==> src/rtl/convolution_coprocessor_acc.sv <==
// Saturating signed accumulator for the convolution coprocessor datapath.
// Sums a programmed number of signed terms into a clamped result and
// offers it on a valid/ready port. All outputs come from registers or
// from the FSM state, so no input reaches an output combinationally.
module convolution_coprocessor_acc #(
  parameter int DATA_WIDTH = 5,
  parameter int ACC_WIDTH  = 8,
  parameter int LEN_WIDTH  = 4
) (
  input  logic                  clk,
  input  logic                  rst,
  input  logic                  start,
  input  logic [LEN_WIDTH-1:0]  len,
  input  logic                  in_valid,
  input  logic [DATA_WIDTH-1:0] in_data,
  output logic                  in_ready,
  output logic                  out_valid,
  output logic [ACC_WIDTH-1:0]  out_data,
  output logic                  out_ovf,
  input  logic                  out_ready,
  output logic                  busy
);

  typedef enum logic [1:0] {
    IDLE  = 2'd0,
    ACCUM = 2'd1,
    DONE  = 2'd2
  } state_t;

  state_t                      state;
  logic [LEN_WIDTH-1:0]        count;
  logic signed [ACC_WIDTH-1:0] acc;
  logic                        ovf;

  logic signed [ACC_WIDTH:0]   term_ext;
  logic signed [ACC_WIDTH:0]   sum_ext;

  // Sum one guard bit wider than the accumulator: it cannot overflow,
  // and disagreement between its top two bits flags a result out of range.
  function automatic logic is_ovf(input logic signed [ACC_WIDTH:0] s);
    return s[ACC_WIDTH] != s[ACC_WIDTH-1];
  endfunction

  // Clamp the guarded sum to the accumulator range; the guard bit gives
  // the direction of the overflow.
  function automatic logic signed [ACC_WIDTH-1:0] sat(input logic signed [ACC_WIDTH:0] s);
    if (is_ovf(s)) begin
      if (s[ACC_WIDTH]) return {1'b1, {(ACC_WIDTH-1){1'b0}}};
      else              return {1'b0, {(ACC_WIDTH-1){1'b1}}};
    end
    return s[ACC_WIDTH-1:0];
  endfunction

  // Sign-extend the incoming term and form the guarded sum with the
  // current (possibly already clamped) accumulator.
  always_comb begin
    term_ext = {{(ACC_WIDTH+1-DATA_WIDTH){in_data[DATA_WIDTH-1]}}, in_data};
    sum_ext  = {acc[ACC_WIDTH-1], acc} + term_ext;
  end

  // Control FSM with accumulator, remaining count and sticky overflow.
  // A mid-operation reset discards the partial sum outright.
  always_ff @(posedge clk) begin
    if (rst) begin
      state <= IDLE;
      count <= '0;
      acc   <= '0;
      ovf   <= 1'b0;
    end else begin
      case (state)
        IDLE: begin
          if (start) begin
            count <= len;
            acc   <= '0;
            ovf   <= 1'b0;
            state <= (len == '0) ? DONE : ACCUM;
          end
        end
        ACCUM: begin
          if (in_valid) begin
            acc   <= sat(sum_ext);
            if (is_ovf(sum_ext)) ovf <= 1'b1;
            count <= count - LEN_WIDTH'(1);
            if (count == LEN_WIDTH'(1)) state <= DONE;
          end
        end
        DONE: begin
          if (out_ready) state <= IDLE;
        end
        default: state <= IDLE;
      endcase
    end
  end

  // Handshake and status outputs decode directly from the state register.
  always_comb begin
    in_ready  = (state == ACCUM);
    out_valid = (state == DONE);
    busy      = (state != IDLE);
    out_data  = acc;
    out_ovf   = ovf;
  end

endmodule

==> config.mk <==
export PLATFORM = asap7
export DESIGN_NAME = convolution_coprocessor_acc
export DESIGN_NICKNAME = d
export VERILOG_FILES = /design/src/rtl/convolution_coprocessor_acc.sv
export SDC_FILE = /design/constraint.sdc
export NUM_CORES = 1
export LEC_CHECK = 0
export BUFFER_PORTS_ARGS = -buffer_cell BUFx4_ASAP7_75t_R
export CAP_MARGIN = 20
export CORE_UTILIZATION = 50
export CORNER = TC
export DETAILED_ROUTE_END_ITERATION = 6
export GPL_ROUTABILITY_DRIVEN = 1
export PLACE_DENSITY_LB_ADDON = 0.08
export SETUP_SLACK_MARGIN = 2.0
export SYNTH_ARGS = -nofsm -noshare
export SYNTH_HDL_FRONTEND = slang
export SYNTH_SLANG_ARGS = --single-unit
==> constraint.sdc <==
# times in ps, capacitances in fF
create_clock -name clk -period 690 [get_ports clk]
set_input_delay 34.5 -clock clk [delete_from_list [all_inputs] [get_ports clk]]
set_output_delay 34.5 -clock clk [all_outputs]
set_load 1 [all_outputs]
# Yosys cells after proc, flatten, opt, wreduce, memory -nomap -nowiden

Index checks and enable logic that the tools add are counted.

Register bits: 15
Output and inout port bits: 12
Word-level logic and storage cells: 45

$add $sub $neg: 2
Eq/ne operators: 9
Mux-type cells: 23
Reduce and logical (&&, ||, !) cells: 7

Operators by type and width:

| operator              | count |
|---|---|
| $mux W8               | 5 |
| $pmux W8 S2           | 1 |
| $mux W2               | 5 |
| $add A8 B5 Y9         | 1 |
| $mux W4               | 2 |
| $pmux W4 S2           | 1 |
| $reduce_and A4 Y1     | 2 |
| $mux W1               | 7 |
| $ne A2 B1 Y1 const B  | 3 |
| $pmux W2 S3           | 1 |
| $eq A4 B1 Y1 const B  | 1 |
| $logic_not A4 Y1      | 1 |
| $ne A2 B2 Y1 const B  | 2 |
| $reduce_bool A2 Y1    | 2 |
| $sub A4 B1 Y4 const B | 1 |
| $reduce_and A3 Y1     | 1 |
| $eq A2 B1 Y1 const B  | 1 |
| $eq A2 B2 Y1 const B  | 1 |
| $logic_not A2 Y1      | 1 |
| $pmux W1 S2           | 1 |
| $ne A1 B1 Y1          | 1 |

# Depth between registers and ports, before layout

Gate-level depths: netlist of the first run.

Depth after elaboration: 9
Mapped depth: 12
Mapped depth without buffers: 12

# Worst setup path after synthesis of the first run

OpenSTA, ideal clock, no wires.

Kind: register -> register
Start point: register acc[3] (netlist: out_data[3])
End point: register acc[3] (netlist: out_data[3])
Library setup time: 20.1 ps
Data arrival time: 429.1 ps
Required time: 669.9 ps
Setup slack: 240.8 ps
Stages on the path, launching flop included: 13
Path buffers: 0
Period minus slack after synthesis: 449.2 ps
Cells stage by stage: DFFHQNx1 XNOR2x2 OA221x2 OAI21x1 NAND2x1 OA21x2 AO21x1 FAx1 OR3x1 AND3x1 INVx1 AO21x1 OA211x2

Word-level cells in the longest chain between the ends: 9
Elaborated cells on any way between the ends: 11
Those cells by class: add/sub (1); eq/ne (1); mux (9)

Ends and longest elaborated chain:

| item                   | line | text |
|---|---|---|
| from (decl)            | 32   | `logic signed [ACC_WIDTH-1:0] acc;` |
| from (signal assigned) | 81   | `acc <= sat(sum_ext);` |
| $add A8 B5 Y9 *        | 58   | `sum_ext = {acc[ACC_WIDTH-1], acc} + term_ext;` |
| $ne A1 B1 Y1           | 41   | `return s[ACC_WIDTH] != s[ACC_WIDTH-1];` |
| $mux W1                | 47   | `if (is_ovf(s)) begin` |
| $mux W1                | 80   | `if (in_valid) begin` |
| $mux W1                | 70   | `case (state)` |
| $mux W1                | 64   | `if (rst) begin` |
| $mux W8 *              | 51   | `return s[ACC_WIDTH-1:0];` |
| $mux W8 *              | 80   |  |
| $pmux W8 S2 *          | 70   |  |

Every way passes the cells marked *; elsewhere a longest branch is shown, timed or not. The select of a mux whose other input is x is not followed.
A chain may end at the register's enable or synchronous reset.

# Worst setup path after layout of the first run

Start point: register acc[4] (netlist: out_data[4])
End point: register acc[3] (netlist: out_data[3])

Same word-level chain as after synthesis.

==> results.md, run 1 <==
- GPL Wtd Cong: roughly 0.5
- # rows: 21
- Die span in x: between 7 and 8 um
- RSZ-0062 raised after global routing: false
- CTS buffer count: 3
- Multi-input gate area: around 11 um^2
- Worst-margin pin slew: about 130 ps
- DRT Pass-1 Iters: 4
- Worst path cell trace: INVx1, OA221x2, OAI21x1, NAND2x1, OA21x2, AO21x1, FAx1, OR3x1, AND3x1, INVx1, AO21x1, OA211x2
- Max Root-Sink Buffers: 2
- Clock Root Buffer: BUFx2
- Global-route usage over all layers: 7.254%
- Non-Filler Instances: 206
- Critical path endpoint category: flip-flop
- Cell area after layout: 20.30 um^2
- Vias per cell: 6.252
- Worst path buffer plus inverter count: 2
- H-tree levels: 1
- Worst EP required: ~720 ps
- Clock sink count: 15
- Layout net count: about 180
- Peak supply drop: 4.001 mV
- Endpoints failing hold: 0
- Crit Path Max Fanout: 6
- TritonCTS clock tree: built
- CP Data Arrival Time: between 500 and 600 ps
- Syn_area_per_cell: 0.1194 um^2
- Placed Area: between 20 and 25 um^2
- HPWL after DPL: roughly 270 um
- Slowest CP cell: FAx1
- Setup TNS: 0 ps
- DR iter-0 viols: 20
- Maxcap violations: 0
- Final min period: around 470 ps
- Drt wl/cell: 1.578 um
- Distinct cells, synth: 34
- Worst-Skew Late Latency: approximately 44 ps
- Levels on crit path: 12
- Slew HR: approximately three fifths
- Die height: between 7 and 8 um
- Final period utilization: about two thirds
- Residual DRC count: 0
- Netlist Area Pre-Place: between 15 and 20 um^2
- Yosys reg bits: 15
- # setup viols final: 0
- Antenna-violating nets left: 0
- Min-Delay Path Depth: 3
- Ys Warns: 1
- Worst R2R Path Depth: 12
- Fillers: approximately 200
- Area growth from synthesis to layout: 21.36%
- Worst Skew: 3.670 ps
- Max frequency: between 2 and 2.5 GHz
- Fraction of layout instances using a drive strength above 1: around 44%
- Slew Viols, Final: 0
- Sequential element share of the synthesized area: between 20% and 30%
- CP delay by family, top: compound AO/OA/AOI/OAI gates
- Design Power: 175.5 uW
- Routed M4 length: around 23 um
- N_diodes: 0
- PD cells: ~8600 nW/um^2
- M2 WL: 112 um
- Buffer count from post-CTS setup fixing: 0
- Post-Syn Instances: 140
- FF+latch area: ~4.4 um^2
- Die ar.: ~61 um^2
- Crit Path Category: flip-flop to flip-flop
- Total grt overflow: 0
- Hold Path Class: input port to flip-flop
- Clock transition at path regs: ~28 ps
- Placed Cells: just over 200
- Status: finished clean
- Syn nets: approximately 160
- Post-CTS resize count: 0
- P_leak: between 0.015 and 0.02 uW
- CP Launch Type: flip-flop
- I/O Pins: 26
- Via count: 1288
- PortBufs: 25
- Core area: between 30 and 40 um^2
- First-pass GRT wire length: about 550 um
- M3 wire length: 173 um
- Routed WL: 325 um
- CTS Hold Buffers Added: 0
- Largest net degree at the start of global routing: 15
- Vias in the first global route: between 1000 and 1500
- Initial core utilization: 51.53%
- Slowest stage delay, CP: ~110 ps
==> layer usage <==
layer | global-route usage, % | vias to the layer above | part of all wire, %
M1 | - | 526 | -
M2 | 13.62 | 685 | 34
M3 | 16.43 | 59 | 53
M4 | 2.381 | 18 | 7.1
M5 | 2.762 | 0 | 4.6
M6 | 0 | 0 | 0
M7 | 0 | - | 0
==> worst paths after layout <==
check | from | slack (ps) | endpoint
max | out_data[4]$_SDFFE_PP0P_ | 218 | out_data[3]$_SDFFE_PP0P_
max reg2reg | out_data[4]$_SDFFE_PP0P_ | 218 | out_data[3]$_SDFFE_PP0P_
min | out_ready | 18 | state[1]$_SDFFE_PP0P_
min reg2reg | out_data[0]$_SDFFE_PP0P_ | 70 | out_data[0]$_SDFFE_PP0P_
==> stage by stage <==
step,setup WS (ps),utilization (%),hold WS [ps]
floorplan,240.8,-,44.92
global placement,221.8,61.64,68.73
detailed placement,214.3,61.64,70.14
CTS,217.3,62.53,17.44
global route,202.3,62.53,16.79
finish,218.0,62.53,17.82
==> tightest hold or removal path: cells and delay by family <==
kind	cells	cell delay [ps]
buf+inv	1	20
simple gates	1	17
compound gates	1	8
==> cells by family after synthesis <==
| kind of cell | share of synthesized area [%] |
|---|---|
| compound gates | 30.43 |
| xor+xnor | 8.631 |
| fa+ha+maj | 4.795 |
| buf+inv | 10.64 |
| flops | 26.16 |
| simple gates | 19.35 |
==> area by class of cell <==
type	count	area share, %
sequential	15	21.55
tap	42	6.034
clock buffer	4	1.437
timing repair buffer	25	12.57
inverter	28	6.322
multi-input combinational	92	52.08
==> flip-flops by register name, summed over array words and instances (netlist names) <==
name / flops
count: 4
out_data: 8
out_ovf: 1
state: 2
==> Yosys cell counts <==
cell type	instances	area share, %
OA21x2	6	3.7
AO221x1	6	5.2
AND5x1	2	1.4
INVx2	4	1.4
AO22x1	1	0.78
FAx1	2	2.4
OA22x2	1	0.87
DFFHQNx1	15	26
OAI21x1	5	3.5
AO21x1	9	4.7
OR3x1	1	0.52
OAI22x1	2	1.7
OR2x2	1	0.52
BUFx3	1	0.52
XNOR2x2	7	6.7
AND3x1	8	4.2
AO21x2	1	0.61
AND2x2	10	5.2
AND4x1	2	1.2
OR4x1	2	1.2
NAND2x1	6	3.1
AND2x4	1	0.87
BUFx2	2	0.87
INVx1	24	6.3
OA211x2	5	3.5
XOR2x2	2	1.9
OA221x2	1	1.4
BUFx4f	1	0.70
AO32x1	1	0.70
MAJx2	3	2.4
NOR2x1	2	1.0
AOI21x1	4	2.8
AO221x2	1	0.96
BUFx6f	1	0.87
==> layout by cell type (no fill, tap or decap) <==
cell	n
INVx1	24
AND3x1	8
AO21x2	1
AND2x2	10
OAI22x1	2
AO221x1	6
NAND2x1	6
AND5x1	2
NOR2x1	2
OA21x2	6
OA221x2	1
AO32x1	1
OA211x2	5
BUFx2	4
XNOR2x2	7
OA22x2	1
MAJx2	3
AND4x1	2
INVx2	4
BUFx4	25
AO22x1	1
OR3x1	1
AO221x2	1
FAx1	2
OR4x1	2
AOI21x1	4
OAI21x1	5
AND2x4	1
XOR2x2	2
DFFHQNx1	15
AO21x1	9
OR2x2	1
==> report_power, final <==
| group | total [uW] | leakage (uW) | switching (uW) | internal (uW) |
|---|---|---|---|---|
| Clock | 14.3 | 0.000273 | 8.39 | 5.91 |
| Sequential | 52.3 | 0.00337 | 10.9 | 41.4 |
| Combinational | 109 | 0.0135 | 50.7 | 58.2 |
| Total | 175 | 0.0172 | 70.0 | 105 |
Note: power is estimated with default switching activity, not from simulation.
==> run 2: changes to the inputs <==
Clock period 690 ps to 410 ps, I/O delays scaled along.
==> run 2 against run 1 <==
- the flow now finishes with violations (negative setup slack)
- die area stayed put
- combinational power increased by 98%
- sequential power increased by 66%
- register-to-register slack worse by 220 ps
- non-clock buffer count grew 21
- hold slack got worse by 12 ps
- global-route usage is 0.26 points higher
- worst setup slack worse by 220 ps
- critical path depth is 1 higher
- largest cell class unchanged
==> results.md, run 2 (synthesis results as in run 1) <==
- HPWL after DPL: 290.4 um (+9.3%)
- Cell area after layout: 22.16 um^2 (+9.2%)
- CP Data Arrival Time: 446 ps (-58 ps)
- Worst EP required: 445 ps (-278 ps)
- Antenna-violating nets left: 0 (unchanged)
- Most common cell after layout, fill and taps aside: BUFx4
- Core area: 32.46 um^2 (unchanged)
- Status: finished, violations left
- Max reg flops: 8 (unchanged)
- Final min period: 411.2 ps (-60.80 ps)
- Crit Path Category: flip-flop to flip-flop
- N_diodes: 0 (unchanged)
- H-tree levels: 1 (unchanged)
- Vias per cell: 6.031 (-3.5%)
- DR iter-0 viols: 20 (unchanged)
- # rows: 21 (unchanged)
- Die span in x: 7.783 um (unchanged)
- Via count: 1369 (+6.3%)
- Most frequent cells in the layout: BUFx4, INVx1, BUFx3, DFFHQNx1, AND2x2
- DRT Pass-1 Iters: 3 (-1)
- Die ar.: 60.58 um^2 (unchanged)
- PortBufs: 25 (unchanged)
- Area growth from synthesis to layout: 32.52%
- Slew HR: 74.22% (+16 points)
- Worst-Skew Late Latency: 43 ps (about the same)
- Largest net degree at the start of global routing: 15 (unchanged)
- Hold slack final: 5.370 ps (-12.45 ps)
- Failing checks: negative setup slack
- CTS Hold Buffers Added: 0 (unchanged)
- Vias in the first global route: 1390 (+4.7%)
- First-pass GRT wire length: 574 um (+3.6%)
- Initial core utilization: 51.53% (unchanged)
- I/O Pins: 26 (unchanged)
- Layout net count: 202 (+12%)
- Crit Path Max Fanout: 4 (-2)
- Global-route usage over all layers: 7.517% (+0.26 points)
- Max Root-Sink Buffers: 2 (unchanged)
- Slew Viols, Final: 0 (unchanged)
- Routed WL: 348 um (+7.1%)
- Total grt overflow: 0 (unchanged)
- PD cells: 14740 nW/um^2 (+71%)
- Setup TNS: -2.303 ps (-2.303 ps)
- Drt wl/cell: 1.533 um (-2.8%)
- Residual DRC count: 0 (unchanged)
- Clock Root Buffer: BUFx2
- PnR worst setup slack: -1.158 ps (-219.2 ps)
- RSZ-0062 raised after global routing: true
- Peak supply drop: 7.526 mV (+88%)
- CP Launch Type: flip-flop
- Endpoints failing hold: 0 (unchanged)
- Hold Path Class: input port to flip-flop
- GPL Wtd Cong: 0.4874 (+0.21%)
- P_leak: 0.02003 uW (+17%)
- Critical path endpoint category: flip-flop
- Worst Skew: 2.906 ps (-0.7640 ps)
- Clock sink count: 15 (unchanged)
- Fraction of layout instances using a drive strength above 1: 51.35% (+7.4 points)
- Worst-margin pin slew: 82.51 ps (-51.08 ps)
- CTS buffer count: 3 (unchanged)
- Max frequency: 2.432 GHz (+15%)
- # setup viols final: 2 (+2)
- Final core occ: 68.28% (+5.8 points)
- Maxcap violations: 0 (unchanged)
- Setup slack, reg-to-reg: -1 ps (-219 ps)
- Final period utilization: 100.3% (+32 points)
- TritonCTS clock tree: built
- Die height: 7.783 um (unchanged)
- Placed Area: 21.70 um^2 (+8.5%)
- Clock transition at path regs: 28 ps (about the same)
run 2: cell types whose count changed in the layout (fill, tap and decap cells not counted), sizes merged:
cell and change:
BUF +21
run 2: metal layers:
metal / track usage [%] / share of wire (%) / vias to the layer above / routed length (um)
M5: 2.907 / 4.0 / 0 / 14
M2: 13.69 / 36 / 728 / 127
M4: 1.821 / 5.2 / 15 / 18
M7: 0 / 0 / - / 0
M1: - / - / 568 / -
M3: 17.83 / 54 / 58 / 187
M6: 0 / 0 / 0 / 0
run 2: where the power goes:
part / total, uW / switching, uW / internal, uW
sequential: 86.8 / 17.2 / 69.6
clock: 23.9 / 14.0 / 9.94
combinational: 216 / 94.0 / 122
total: 327 / 125 / 202
run 2: critical path, stage by stage, from the launching register on:
cell and delay (ps):
DFFHQNx1 60, XNOR2x2 40, OA221x2 27, OAI21x1 11
NAND2x1 15, OA21x2 26, AO21x1 26, FAx1 59
BUFx3 27, OR3x1 30, AND3x2 25, INVx2 13
AO21x1 16, OA211x2 25
run 2: timing repair:
item | in CTS | in global routing
gates resized for setup | 0 | 0
setup buffers | 1 | 1
setup endpoints to repair | 7 | 7
pin swaps | 2 | 0
run 2: metrics by stage:
| step | power, uW | std cells | worst slack [ps] |
|---|---|---|---|
| 3_5_place_dp | 301.0 | 221 | -11.81 |
| 5_1_grt | 339.0 | 227 | -16.84 |
| 6_report | 326.7 | 227 | -1.158 |
| 3_3_place_gp | 297.6 | 221 | -1.838 |
| 2_1_floorplan | 242.1 | 140 | -35.32 |
| 4_1_cts | 324.8 | 226 | -1.345 |
run 2: cell type report:
class	count	area [um^2]
fillers	182	10.29
inverters	28	1.298
clock buffers	4	0.2916
multi-input cells	92	10.59
flip-flops and latches	15	4.374
well taps	42	1.225
repair buffers	46	4.389
run 2: path summary, 6_finish.rpt:
kind                              endpoint                      from  cells after the start
hold / removal       state[1]$_SDFFE_PP0P_                 out_ready                      3
setup reg to reg  out_data[3]$_SDFFE_PP0P_  out_data[3]$_SDFFE_PP0P_                     13
setup / recovery  out_data[3]$_SDFFE_PP0P_  out_data[3]$_SDFFE_PP0P_                     13
hold reg to reg   out_data[0]$_SDFFE_PP0P_  out_data[0]$_SDFFE_PP0P_                      2
==> run 3: changes to the inputs <==
Settings changed: REMOVE_ABC_BUFFERS set to 1.
==> run 3 against run 2 <==
- the flow still finishes with violations (negative setup slack)
- flip-flop and latch count is the same
- count of clock-buffer cells in the layout is the same
- die area is the same
- critical endpoint is now out_data[2]$_SDFFE_PP0P_
- largest cell class unchanged
- largest power group unchanged
==> results.md, run 3 (synthesis results as in run 1) <==
- Max frequency: 2.390 GHz (-1.7%)
- Cell area after layout: 21.35 um^2 (-3.7%)
- P_leak: 0.01879 uW (-6.2%)
- I/O Pins: 26 (unchanged)
- # setup viols final: 6 (+4)
- FF+latch area: 4.374 um^2 (unchanged)
- Clock transition at path regs: 30 ps (+2 ps)
- Share of total power in combinational logic: 64.7% (-1.4 points)
- Reg2reg end: out_data[2]$_SDFFE_PP0P_
- GPL Wtd Cong: 0.5004 (+2.7%)
- Worst EP required: 447 ps (+2 ps)
- M2 WL: 131 um (+3.1%)
- Die span in x: 7.783 um (unchanged)
- CP Launch Type: flip-flop
- Peak supply drop: 7.236 mV (-3.8%)
- Placed Area: 20.97 um^2 (-3.4%)
- Setup slack, reg-to-reg: -8 ps (-7 ps)
- Core area: 32.46 um^2 (unchanged)
- CTS Hold Buffers Added: 0 (unchanged)
- Fraction of layout instances using a drive strength above 1: 47.73% (-3.6 points)
- Design Power: 318.2 uW (-2.6%)
- Max reg flops: 8 (unchanged)
- Worst path cell trace: XNOR2x2, OA221x2, OAI21x1, NAND2x1, OA21x2, AO21x1, FAx1, BUFx3, AOI21x1, BUFx3, AO21x1, OA211x2
- Fillers: 195 (+7.1%)
- Vias in the first global route: 1363 (-1.9%)
- PD cells: 14910 nW/um^2 (+1.1%)
- Largest net degree at the start of global routing: 15 (unchanged)
- PortBufs: 25 (unchanged)
- Hold Crit Start: out_ready
- Slew HR: 73.85% (-0.37 points)
- Initial core utilization: 51.53% (unchanged)
- Clock share of power: 7.9% (+0.6 points)
- H-tree levels: 1 (unchanged)
- Sequential group share of total power: 27.4% (+0.8 points)
- HPWL after DPL: 276.9 um (-4.6%)
- Min-Delay Path Depth: 3 (unchanged)
- Area growth from synthesis to layout: 27.64%
- Routed WL: 340 um (-2.3%)
- Die height: 7.783 um (unchanged)
- Crit Path Category: flip-flop to flip-flop
- Worst-Skew Late Latency: 45 ps (+2 ps)
- RSZ-0062 raised after global routing: true
- Max Root-Sink Buffers: 2 (unchanged)
- Residual DRC count: 0 (unchanged)
- Multi-input gate area: 10.57 um^2 (-0.14%)
- DRT Pass-1 Iters: 2 (-1)
- Failing checks: negative setup slack
- PnR worst setup slack: -8.477 ps (-7.319 ps)
- DR iter-0 viols: 38 (+90%)
- Die ar.: 60.58 um^2 (unchanged)
- Maxcap violations: 0 (unchanged)
- CTS buffer count: 3 (unchanged)
- CP Data Arrival Time: 455 ps (+10 ps)
- Layout net count: 193 (-4.5%)
- Most frequent cells in the layout: BUFx4, INVx1, DFFHQNx1, BUFx3, AND2x2
- # rows: 21 (unchanged)
- Global-route usage over all layers: 7.311% (-0.21 points)
- Clock sink count: 15 (unchanged)
- Critical path endpoint category: flip-flop
- Worst-margin pin slew: 83.69 ps (+1.183 ps)
- Routed M4 length: 24 um (+33%)
- Final min period: 418.5 ps (+7.319 ps)
- Status: finished, violations left
- M3 wire length: 164 um (-12%)
- Antenna-violating nets left: 0 (unchanged)
- Clock Root Buffer: BUFx2
- Slowest stage delay, CP: 71 ps (+11 ps)
- Hold Path Class: input port to flip-flop
- Reg2reg start: out_data[3]$_SDFFE_PP0P_
- Sw Share: 38.87% (+0.56 points)
- Slowest CP cell: FAx1
- NetSw: 123.7 uW (-1.2%)
- Vias per cell: 6.275 (+4.1%)
- Via count: 1368 (-0.073%)
- Worst Skew: 3.383 ps (+0.4773 ps)
- Setup TNS: -36.41 ps (-34.10 ps)
- Slew Viols, Final: 0 (unchanged)
- Most common cell after layout, fill and taps aside: BUFx4
- Crit path from: out_data[3]$_SDFFE_PP0P_
- Endpoints failing hold: 0 (unchanged)
- Hold endpoint: state[1]$_SDFFE_PP0P_
- Total grt overflow: 0 (unchanged)
- N_diodes: 0 (unchanged)
- Power Internal: 194.5 uW (-3.5%)
- TritonCTS clock tree: built
- Final period utilization: 102.1% (+1.8 points)
- Drt wl/cell: 1.560 um (+1.7%)
- Crit Path Max Fanout: 6 (+2)
- Worst R2R Path Depth: 12 (-1)
- First-pass GRT wire length: 564 um (-1.7%)
[run 3: changes by cell type in the layout (fill, tap and decap cells not counted), sizes merged]
| cell | delta |
|---|---|
| BUF | -9 |
[run 3: worst max-delay path by stage]
stage,to,slack [ps],cells past startpoint
after detailed placement,out_data[2]$_SDFFE_PP0P_,-13,12
after floorplan,out_data[2]$_SDFFE_PP0P_,-39,12
after global placement,out_data[3]$_SDFFE_PP0P_,-1,12
final,out_data[2]$_SDFFE_PP0P_,-8,12
after global routing,out_data[2]$_SDFFE_PP0P_,-25,12
after CTS,out_data[2]$_SDFFE_PP0P_,-11,12
[run 3: per-layer routing]
layer	global-route usage, %	share of wire [%]	up-vias
M1	-	-	550
M4	2.031	7.1	21
M2	16.48	39	724
M7	0	0	-
M5	3.416	5.9	0
M6	0	0	0
M3	14.01	48	73
[run 3: power groups by stage]
stage / clock network, uW / registers (uW) / logic (uW)
after detailed placement: 0 / 89.5 / 203
after global routing: 27.0 / 88.7 / 215
after CTS: 25.6 / 87.3 / 207
after global placement: 0 / 88.9 / 201
final: 25.1 / 87.3 / 206
after floorplan: 0 / 87.6 / 146
[run 3: timing repair]
| item | in CTS | in global routing |
|---|---|---|
| setup buffers | 1 | 0 |
| endpoints found under the setup margin | 8 | 8 |
| gates resized for setup | 0 | 0 |
| pin swaps | 8 | 3 |
[run 3: worst max-delay path: cells and delay by family, from the launching register on]
kind                     cells  cell delay (ps)
buffers and inverters        2               60
AO/OA/AOI/OAI                7              157
adder cells (fa/ha/maj)      1               71
XOR/XNOR                     1               42
flip-flops                   1               65
AND/OR/NAND/NOR              1               15
[run 3: stage by stage]
step                      cells  hold slack (ps)  util [%]  setup WS [ps]
after floorplan             135            30.92         -         -39.24
after global placement      213            55.96     64.60         -1.179
after detailed placement    213            56.54     64.60         -12.66
after CTS                   218            3.662     65.77         -11.10
after global routing        218            2.255     65.77         -24.66
final                       218            4.026     65.77         -8.477
[run 3: cell type report]
type                            instances  share of cell area [%]
Inverter                               28                   6.011
Multi-Input combinational cell         92                   49.52
Sequential cell                        15                   20.49
Tap cell                               42                   5.738
Clock buffer                            4                   1.366
Timing Repair Buffer                   37                   16.87
